## config.mk

```make
export PLATFORM = asap7
export DESIGN_NAME = pipe_stage_reg
export DESIGN_NICKNAME = d
export VERILOG_FILES = /design/src/rtl/pipe_stage_reg.sv
export SDC_FILE = /design/constraint.sdc
export NUM_CORES = 1
export LEC_CHECK = 0
export BUFFER_PORTS_ARGS = -buffer_cell BUFx2_ASAP7_75t_R
export CORE_MARGIN = 2
export CORE_UTILIZATION = 55
export CORNER = BC
export CTS_CLUSTER_DIAMETER = 10
export DETAILED_ROUTE_END_ITERATION = 6
export PLACE_DENSITY = 0.9
export SETUP_SLACK_MARGIN = 5.0
export SYNTH_ARGS = -nofsm -noshare
export SYNTH_HDL_FRONTEND = slang
export SYNTH_SLANG_ARGS = --single-unit
```

## constraint.sdc

```tcl
# times in ps, capacitances in fF
create_clock -name clk -period 260 [get_ports clk]
set_input_delay 26 -clock clk [delete_from_list [all_inputs] [get_ports clk]]
set_output_delay 26 -clock clk [all_outputs]
set_load 3 [all_outputs]
```

## src/rtl/pipe_stage_reg.sv

```systemverilog
// ----------------------------------------------------------------------------
// pipe_stage_reg
//
// Fetch-to-decode pipeline register carrying a {pc, instruction} pair with
// valid/ready handshaking on both sides. With SKID=1 it is a two-entry skid
// buffer whose in_ready is a flop, so the upstream ready path is cut from
// out_ready. With SKID=0 it is a single register whose in_ready passes
// out_ready through combinationally.
//
// Ports
//   clk        in   rising-edge clock
//   rst_n      in   asynchronous active-low reset
//   flush      in   synchronous discard of every held entry (wins over transfers)
//   in_valid   in   upstream entry valid
//   in_ready   out  block can accept an entry this cycle
//   in_pc      in   upstream program counter        [PC_W]
//   in_data    in   upstream instruction            [DATA_W]
//   out_valid  out  head entry valid to decode
//   out_ready  in   decode accepts the head entry
//   out_pc     out  head program counter, 0 when idle
//   out_data   out  head instruction, NOP_VAL when idle
//   occupancy  out  number of held entries (0..2)
//
// State table
//   state    | meaning
//   ---------+--------------------------------------------------------------
//   ST_EMPTY | nothing held; outputs show a bubble
//   ST_ONE   | head entry held and presented to decode
//   ST_TWO   | head plus skid entry held; upstream back-pressured (SKID=1 only)
// ----------------------------------------------------------------------------
module pipe_stage_reg #(
    parameter int unsigned       PC_W    = 16,
    parameter int unsigned       DATA_W  = 16,
    parameter logic [DATA_W-1:0] NOP_VAL = '0,
    parameter bit                SKID    = 1'b1
) (
    input  logic              clk,
    input  logic              rst_n,
    input  logic              flush,
    input  logic              in_valid,
    output logic              in_ready,
    input  logic [PC_W-1:0]   in_pc,
    input  logic [DATA_W-1:0] in_data,
    output logic              out_valid,
    input  logic              out_ready,
    output logic [PC_W-1:0]   out_pc,
    output logic [DATA_W-1:0] out_data,
    output logic [1:0]        occupancy
);

    typedef enum logic [1:0] {
        ST_EMPTY = 2'd0,
        ST_ONE   = 2'd1,
        ST_TWO   = 2'd2
    } state_t;

    state_t              state_q,     state_d;
    logic                in_ready_q,  in_ready_d;
    logic [PC_W-1:0]     head_pc_q,   head_pc_d;
    logic [DATA_W-1:0]   head_data_q, head_data_d;
    logic [PC_W-1:0]     skid_pc_q,   skid_pc_d;
    logic [DATA_W-1:0]   skid_data_q, skid_data_d;

    logic in_fire;
    logic out_fire;

    assign in_fire  = in_valid  & in_ready;
    assign out_fire = out_valid & out_ready;

    // ------------------------------------------------------------------------
    // State and payload registers
    // ------------------------------------------------------------------------
    always_ff @(posedge clk or negedge rst_n) begin
        if (!rst_n) begin
            state_q     <= ST_EMPTY;
            in_ready_q  <= 1'b0;
            head_pc_q   <= '0;
            head_data_q <= NOP_VAL;
            skid_pc_q   <= '0;
            skid_data_q <= NOP_VAL;
        end else begin
            state_q     <= state_d;
            in_ready_q  <= in_ready_d;
            head_pc_q   <= head_pc_d;
            head_data_q <= head_data_d;
            skid_pc_q   <= skid_pc_d;
            skid_data_q <= skid_data_d;
        end
    end

    // ------------------------------------------------------------------------
    // Next-state and payload capture
    // ------------------------------------------------------------------------
    always_comb begin
        state_d     = state_q;
        head_pc_d   = head_pc_q;
        head_data_d = head_data_q;
        skid_pc_d   = skid_pc_q;
        skid_data_d = skid_data_q;

        if (flush) begin
            // Payload registers are left alone; out_valid=0 masks them.
            state_d = ST_EMPTY;
        end else begin
            unique case (state_q)
                ST_EMPTY: begin
                    if (in_fire) begin
                        state_d     = ST_ONE;
                        head_pc_d   = in_pc;
                        head_data_d = in_data;
                    end
                end
                ST_ONE: begin
                    unique case ({in_fire, out_fire})
                        2'b10: begin
                            // Only reachable with SKID=1: in SKID=0 a held
                            // head blocks in_ready unless out_ready is high.
                            if (SKID) begin
                                state_d     = ST_TWO;
                                skid_pc_d   = in_pc;
                                skid_data_d = in_data;
                            end
                        end
                        2'b01: begin
                            state_d = ST_EMPTY;
                        end
                        2'b11: begin
                            head_pc_d   = in_pc;
                            head_data_d = in_data;
                        end
                        default: begin
                        end
                    endcase
                end
                ST_TWO: begin
                    // in_ready is low here, so only the head can move.
                    if (out_fire) begin
                        state_d     = ST_ONE;
                        head_pc_d   = skid_pc_q;
                        head_data_d = skid_data_q;
                    end
                end
                default: begin
                    state_d = ST_EMPTY;
                end
            endcase
        end

        // Registered ready: low exactly when the next state is full. Also
        // serves as the "out of reset" qualifier for the SKID=0 path.
        in_ready_d = (state_d != ST_TWO);
    end

    // ------------------------------------------------------------------------
    // Outputs
    // ------------------------------------------------------------------------
    always_comb begin
        out_valid = (state_q != ST_EMPTY);
        out_pc    = '0;
        out_data  = NOP_VAL;
        if (out_valid) begin
            out_pc   = head_pc_q;
            out_data = head_data_q;
        end

        if (SKID) begin
            in_ready = in_ready_q;
        end else begin
            in_ready = in_ready_q & (~out_valid | out_ready);
        end

        occupancy = state_q;
    end

endmodule
```

; Word level (Yosys, flattened, before mapping)
; Cells that the tools add are included.
[totals]
wordCells = 38
ff_bits = 67
inputBits = 37
output_inout_bits = 36
[op_classes]
muxes = 15
n_bitwise = 3
n_reduce_logical = 5
eq_ne = 9
[op_table]
columns = cell, count
row1 = 16-bit two-way mux, 8
row2 = 16-bit one-hot mux with 3 select lines, 2
row3 = "2-bit equality test, second input constant", 3
row4 = 2-bit two-way mux, 3
row5 = "2-bit inequality test, second input constant", 3
row6 = 2-bit one-hot mux with 3 select lines, 1
row7 = 5-bit AND reduction, 1
row8 = "2-bit by 1-bit equality test with 1-bit output, second input constant", 2
row9 = 2-bit one-hot mux with 2 select lines, 1
row10 = 3-bit AND reduction, 1
row11 = 3-bit nonzero test, 1
row12 = 1-bit AND, 2
row13 = 2-bit zero test, 1
row14 = "2-bit by 1-bit inequality test with 1-bit output, second input constant", 1
row15 = 2-bit nonzero test, 1
row16 = 1-bit NOT, 1

; Logic depth before layout (Yosys ltp)
; Gate-level depths: netlist of run 1.
[depth]
word_depth = 7
ltp_mapped = 7
depth_no_buf = 4

; Worst setup path after synthesis of run 1
; No wires, ideal clock.
[synth_path]
kind = register to register
from = register state_q[0], in the netlist occupancy[0]
to = register head_pc_q[0]
path_buffers = 2
t_required_ps = 245.4
path_stages_with_launch = 7
t_arrival_ps = 166.2
slack_ps = 79.2
setup_ps = 14.6
synth_period_minus_slack_ps = 180.8
cell_sequence = DFFASRHQNx1 > BUFx4f > NOR2x2 > OR4x1 > AOI21x1 > BUFx4f > OA21x2
[synth_via]
elab_chain_cells = 5
word_cells_on_any_way = 12
classes_between = 6 x eq/ne / 1 x mux / 1 x bitwise / 4 x reduce/logical
[synth_lines]
columns = item, line_no
row1 = from (decl), 57  ; state_t state_q, state_d;
row2 = from (signal assigned), 82  ; state_q <= state_d;
row3 = 2-bit nonzero test, 158  ; out_valid = (state_q != ST_EMPTY);
row4 = 1-bit AND, 68  ; assign out_fire = out_valid & out_ready;
row5 = 2-bit equality test, 114  ; unique case ({in_fire, out_fire})
row6 = 2-bit by 1-bit inequality test with 1-bit output (no line), -
row7 = 5-bit AND reduction (no line), -
row8 = to (signal assigned), 84  ; head_pc_q <= head_pc_d;
row9 = to (decl), 59  ; logic [PC_W-1:0] head_pc_q, head_pc_d;
; Parallel ways exist; a longest one is shown, timed or not.
; A chain may end at the register's enable or synchronous reset.

; Worst setup path after layout of run 1
[layout_path]
from = register state_q[0], in the netlist occupancy[0]
to = output port out_data[4]
[layout_via]
elab_chain_cells = 2
[layout_lines]
columns = item, line_no
row1 = 2-bit nonzero test, 158
row2 = 16-bit two-way mux, 161  ; if (out_valid) begin
row3 = to (decl), 47  ; output logic [DATA_W-1:0] out_data,
; No other way between the ends.

==> results of run 1 <==
## how the worst max path moves through the flow
stage	end	slack, ps	depth (start not counted)
2_1_floorplan	head_pc_q[0]	79	6
3_3_place_gp	out_data[8]	58	5
3_5_place_dp	out_data[4]	54	5
4_1_cts	out_data[4]	19	5
5_1_grt	out_data[4]	7	5
6_report	out_data[4]	15	5
## placed cells by master (no fill, tap or decap), types with 2 or more instances in the layout
cell type    Yosys  layout
AND2x2           2       2
AO21x1          65      65
AO221x1         32      32
AOI21x1          3       3
BUFx12           0       2
BUFx2           28     124
BUFx3            2      15
BUFx6f           5       3
DFFASRHQNx1     67      67
INVx1           69      69
INVx3            1       3
NOR2x1          65      65
OA21x2          32      32
OR3x1           34      34
TIEHIx1          1      67
## worst max-delay path, stage by stage, from the launching register on
cell and delay [ps]:
DFFASRHQNx1 46, BUFx3 27, AND2x2 29, BUFx3 29, NOR2x1 13, BUFx2 19
## metrics by stage
| stage | cells | utilization, % | setup WS, ps |
|---|---|---|---|
| finish | 662 | 71.1 | 15.0 |
| global route | 662 | 71.1 | 6.88 |
| CTS | 654 | 70.5 | 18.6 |
| detailed placement | 603 | 66.2 | 53.8 |
| global placement | 603 | 66.2 | 58.0 |
| floorplan | 479 | - | 79.2 |
## layer usage
metal	vias up	routed length, microns
M1	1647	-
M5	0	60
M7	-	0
M6	0	0
M3	369	612
M2	2202	387
M4	58	155
## Yosys cell counts
library cell | n | area, sq um
NOR2x2 | 1 | 0.146
INVx2 | 1 | 0.0583
BUFx3 | 2 | 0.175
AO221x1 | 32 | 4.67
OA21x2 | 32 | 3.27
INVx3 | 1 | 0.0729
AND5x2 | 1 | 0.292
DFFASRHQNx1 | 67 | 25.4
OR3x1 | 34 | 2.97
AOI21x1 | 3 | 0.350
BUFx6f | 5 | 0.729
BUFx2 | 28 | 2.04
OAI21x1 | 1 | 0.117
AO21x1 | 65 | 5.69
BUFx4f | 2 | 0.233
INVx1 | 69 | 3.02
OR4x1 | 1 | 0.102
NOR2x1 | 65 | 5.69
TIEHIx1 | 1 | 0.0437
AND2x2 | 2 | 0.175
## final cells by class
| type | instances | area, sq um |
|---|---|---|
| Clock buffer | 12 | 1.30 |
| Clock inverter | 3 | 0.233 |
| Fill cell | 472 | 27.9 |
| Inverter | 71 | 3.15 |
| Multi-Input combinational cell | 237 | 23.5 |
| Sequential cell | 67 | 25.4 |
| Tap cell | 72 | 2.10 |
| Tie cell | 67 | 2.93 |
| Timing Repair Buffer | 133 | 10.1 |
## state kept, by name, indices dropped and copies added (netlist names)
name         cells
in_ready         1
skid_pc_q       16
skid_data_q     16
occupancy        2
head_pc_q       16
head_data_q     16
## report_power, final
part | internal [mW] | switching (mW) | total (mW)
Sequential | 0.480 | 0.0740 | 0.554
Combinational | 0.185 | 0.176 | 0.361
Clock | 0.122 | 0.144 | 0.266
## timing repair
item,CTS,global route
setup buffers,1,0
hold buffers,35,8
setup endpoints to repair,20,0
endpoints found under the hold margin,41,8
## kinds of logic (layout without fill, tap and decap cells)
logic type / Yosys count / after routing / synth area share, %
compound gates: 133 / 133 / 25.5
buf+inv: 108 / 219 / 11.5
flops: 67 / 67 / 46.0
other cells: 1 / 67 / 0.0792
simple gates: 104 / 104 / 17.0
==> flow_summary.toml, run 1 <==
[global_routing]
use_m2_pct = 16.1
grt.busiest_layer = "M3"
grt_usage_pct = 7.68
grt_max_degree = 37
overflow = 0
m3_usage_pct = 16.4
grt_pass1_vias = 4063
grt_pass1_wl_microns = 2000
use_m4_pct = 2.37

[synthesis]
ys_seq_area_share_pct = 46.0
syn_area_sq_um = 55.2
yosysWarnings = 1
netlist_instances = 413
syn_avg_cell_area_sq_um = 0.134
yosysUniqueCellTypes = 20
synth-seq-cells = 67

[job]
cap_violations = 0

[timing]
maxClockFrequency_mhz = 4080
finalSetupViolCount = 0
fin_crit_ps = 245
setup_tns_ps = 0
tightestPinTransition_ps = 124
min_period_over_period_pct = 94.2
rsz0062_at_grt = "false"
finalClockSkew_ps = 3.66
hold_violations = 0
hold_ws_ps = 3.21
slew_headroom_pct = 61.3
maxSlewViolCount = 0

[clocking]
clockBufferDepth = 2
numCtsBuffers = 9
cts_max_level = 3
clk_latency_ps = 47
cts_root_buffer = "BUFx2"
cts_resized = 0
cts_tree = "built"
cts_sinks = 67
clkTransAtPathRegs_ps = 26

[die]
die_area_sq_um = 197
fp.dieH_microns = 14.0
start_util_pct = 57.2
io_pins = 73
core_sq_um = 96.6
rows = 36
die_w_microns = 14.0

[critical_path]
crit_start = "occupancy[0]"
cp.required_ps = 234
r2r-start = "occupancy[0]"
ff2ff_setup_slack_ps = 50
cp-start-kind = "register"
reg2reg_depth = 6
arrival_ps = 219
worst_setup_path_end_kind = "output port"
cp_max_fo = 20
crit_type = "reg -> out"
r2r-end = "head_pc_q[12]"

[power_and_ir_drop]
peakVddDrop_mv = 5.81
finalPower_mw = 1.18
leakage_nw = 31.0
power.density_nw_per_um2 = 17200

[finish]
nets = 623
antenna_cells = 0
syn_to_final_growth_pct = 24.4
layout-drive-gt1-share_pct = 31.5
finalInstanceArea_sq_um = 68.7

[placed_design]
placed_area_sq_um = 63.9
portBuffers = 72
dp_hpwl_microns = 871
gp_congestion = 0.586

[route]
wl_per_cell_microns = 1.84
finalWirelength_microns = 1220
drc = 0
dr.first_iter.drc_count = 209
vias = 4276
postRouteAntennaNets = 0
dr.pass1.iters = 4
viasPerCell = 6.46

[worst_hold_path]
min-delay-start = "in_pc[1]"
worstHoldPathCells = 3
hold_class = "in -> reg"
whs_endpoint = "skid_pc_q[1]"

[run_status]
status = "complete, no violations"
(Power assumes the default switching activity.)
==> inputs of run 2 (changes only) <==
==> constraint.sdc (replaced) <==
# times in ps, capacitances in fF
create_clock -name clk -period 260 [get_ports clk]
set_input_delay 26 -clock clk [delete_from_list [all_inputs] [get_ports clk]]
set_output_delay 26 -clock clk [all_outputs]
set_load 1 [all_outputs]
==> run 2 against run 1 <==
Compared with the run above:
- clock skew decreased by 0.46 ps
- flip-flop and latch count unchanged
- sequential share of layout area increased by 0.21 points
- global-route usage decreased by 0.31 points
- worst hold slack got worse by 0.31 ps
==> flow_summary.toml, run 2 (synthesized netlist as in run 1, its figures left out) <==
[placed_design]
gp_congestion = 0.569
portBuffers = 72
dp_hpwl_microns = 842
placed_area_sq_um = 63.7

[global_routing]
grt_pass1_vias = 3977
grt_pass1_wl_microns = 1920
grt_usage_pct = 7.38
overflow = 0
grt_max_degree = 59

[die]
die_w_microns = 14.0
die_area_sq_um = 197
fp.dieH_microns = 14.0
io_pins = 73
start_util_pct = 57.2
rows = 36
core_sq_um = 96.6

[route]
dr.first_iter.drc_count = 150
postRouteAntennaNets = 0
vias = 4269
wl_per_cell_microns = 1.84
viasPerCell = 6.51
drc = 0
dr.pass1.iters = 5
finalWirelength_microns = 1210

[job]
cap_violations = 0

[finish]
multiInputGateArea_sq_um = 23.5
antenna_cells = 0
seqCellArea_sq_um = 25.4
final_cell_mix = "BUFx2, INVx1, DFFASRHQNx1, TIEHIx1"
layout-drive-gt1-share_pct = 30.8
nets = 616
fillers = 478
finalInstanceArea_sq_um = 68.3
syn_to_final_growth_pct = 23.7
final_common_cell = "BUFx2"

[timing]
maxSlewViolCount = 0
slew_headroom_pct = 56.2
hold_violations = 0
min_period_over_period_pct = 94.1
rsz0062_at_grt = "false"
hold_ws_ps = 2.90
fin_crit_ps = 245
tightestPinTransition_ps = 140
finalSetupViolCount = 0
setup_tns_ps = 0
maxClockFrequency_mhz = 4090
finalClockSkew_ps = 3.19

[critical_path]
cp_max_fo = 15
cp-start-kind = "register"
worst_setup_path_end_kind = "output port"
arrival_ps = 219
crit_type = "reg -> out"
cp.required_ps = 234

[clocking]
cts_sinks = 67
clk_latency_ps = 46
cts_max_level = 3
numCtsBuffers = 9
clkTransAtPathRegs_ps = 27
clockBufferDepth = 2
cts_tree = "built"
cts_root_buffer = "BUFx2"

[worst_hold_path]
hold_class = "in -> reg"

[power_and_ir_drop]
finalPower_mw = 1.19
peakVddDrop_mv = 4.94
power.density_nw_per_um2 = 17400
leakage_nw = 30.7

[run_status]
status = "complete, no violations"
-- run 2: worst max-delay path, cell delays in order (launching register included) --
cell         delay, ps
DFFASRHQNx1         58
BUFx4f              26
AND2x2              26
BUFx3               28
NOR2x1              12
BUFx2               16
-- run 2: layer usage --
layer / global-route usage (%) / vias to the layer above / wire length [microns]
M1: - / 1634 / -
M2: 15.5 / 2214 / 375
M3: 15.7 / 362 / 614
M4: 1.89 / 59 / 162
M5: 2.72 / 0 / 58
M6: 0 / 0 / 0
M7: 0 / - / 0
-- run 2: final cells by class --
class | count | share of cell area [%]
clock buffers | 14 | 2.35
clock inverters | 2 | 0.235
inverters | 71 | 4.61
flip-flops and latches | 67 | 37.2
multi-input cells | 237 | 34.3
repair buffers | 126 | 13.9
tie cells | 67 | 4.29
well taps | 72 | 3.07
-- run 2: stage by stage --
step                cells  util [%]  setup slack (ps)
finish                656      70.7              15.5
global route          656      70.7              6.12
floorplan             479         -              79.2
detailed placement    602      66.0              52.6
CTS                   654      70.6              12.8
global placement      602      66.0              56.3
-- run 2: power by group --
part	leakage [nW]	switching (mW)	internal (mW)	total, mW
clock network	1.39	0.144	0.150	0.294
registers	8.05	0.0734	0.480	0.553
logic	21.3	0.160	0.182	0.342
total	30.7	0.377	0.812	1.19
-- run 2: worst paths after layout --
path | from | endpoint | slack, ps | depth (start not counted)
max | occupancy[1] | out_data[3] | 15 | 5
min | in_data[7] | skid_data_q[7] | 3 | 3
max reg2reg | occupancy[0] | skid_data_q[6] | 40 | 7
min reg2reg | head_pc_q[11] | head_pc_q[11] | 53 | 2
max in group asynchronous | rst_n | head_pc_q[5] | 192 | 4
min in group asynchronous | rst_n | skid_data_q[0] | 11 | 4
-- run 2: repair_timing --
item	4_1_cts	5_1_grt
endpoints found under the hold margin	41	2
endpoints found under the setup margin	1	3
cloned	0	0
resized for setup	0	1
hold buffers	35	2
setup buffers	1	0
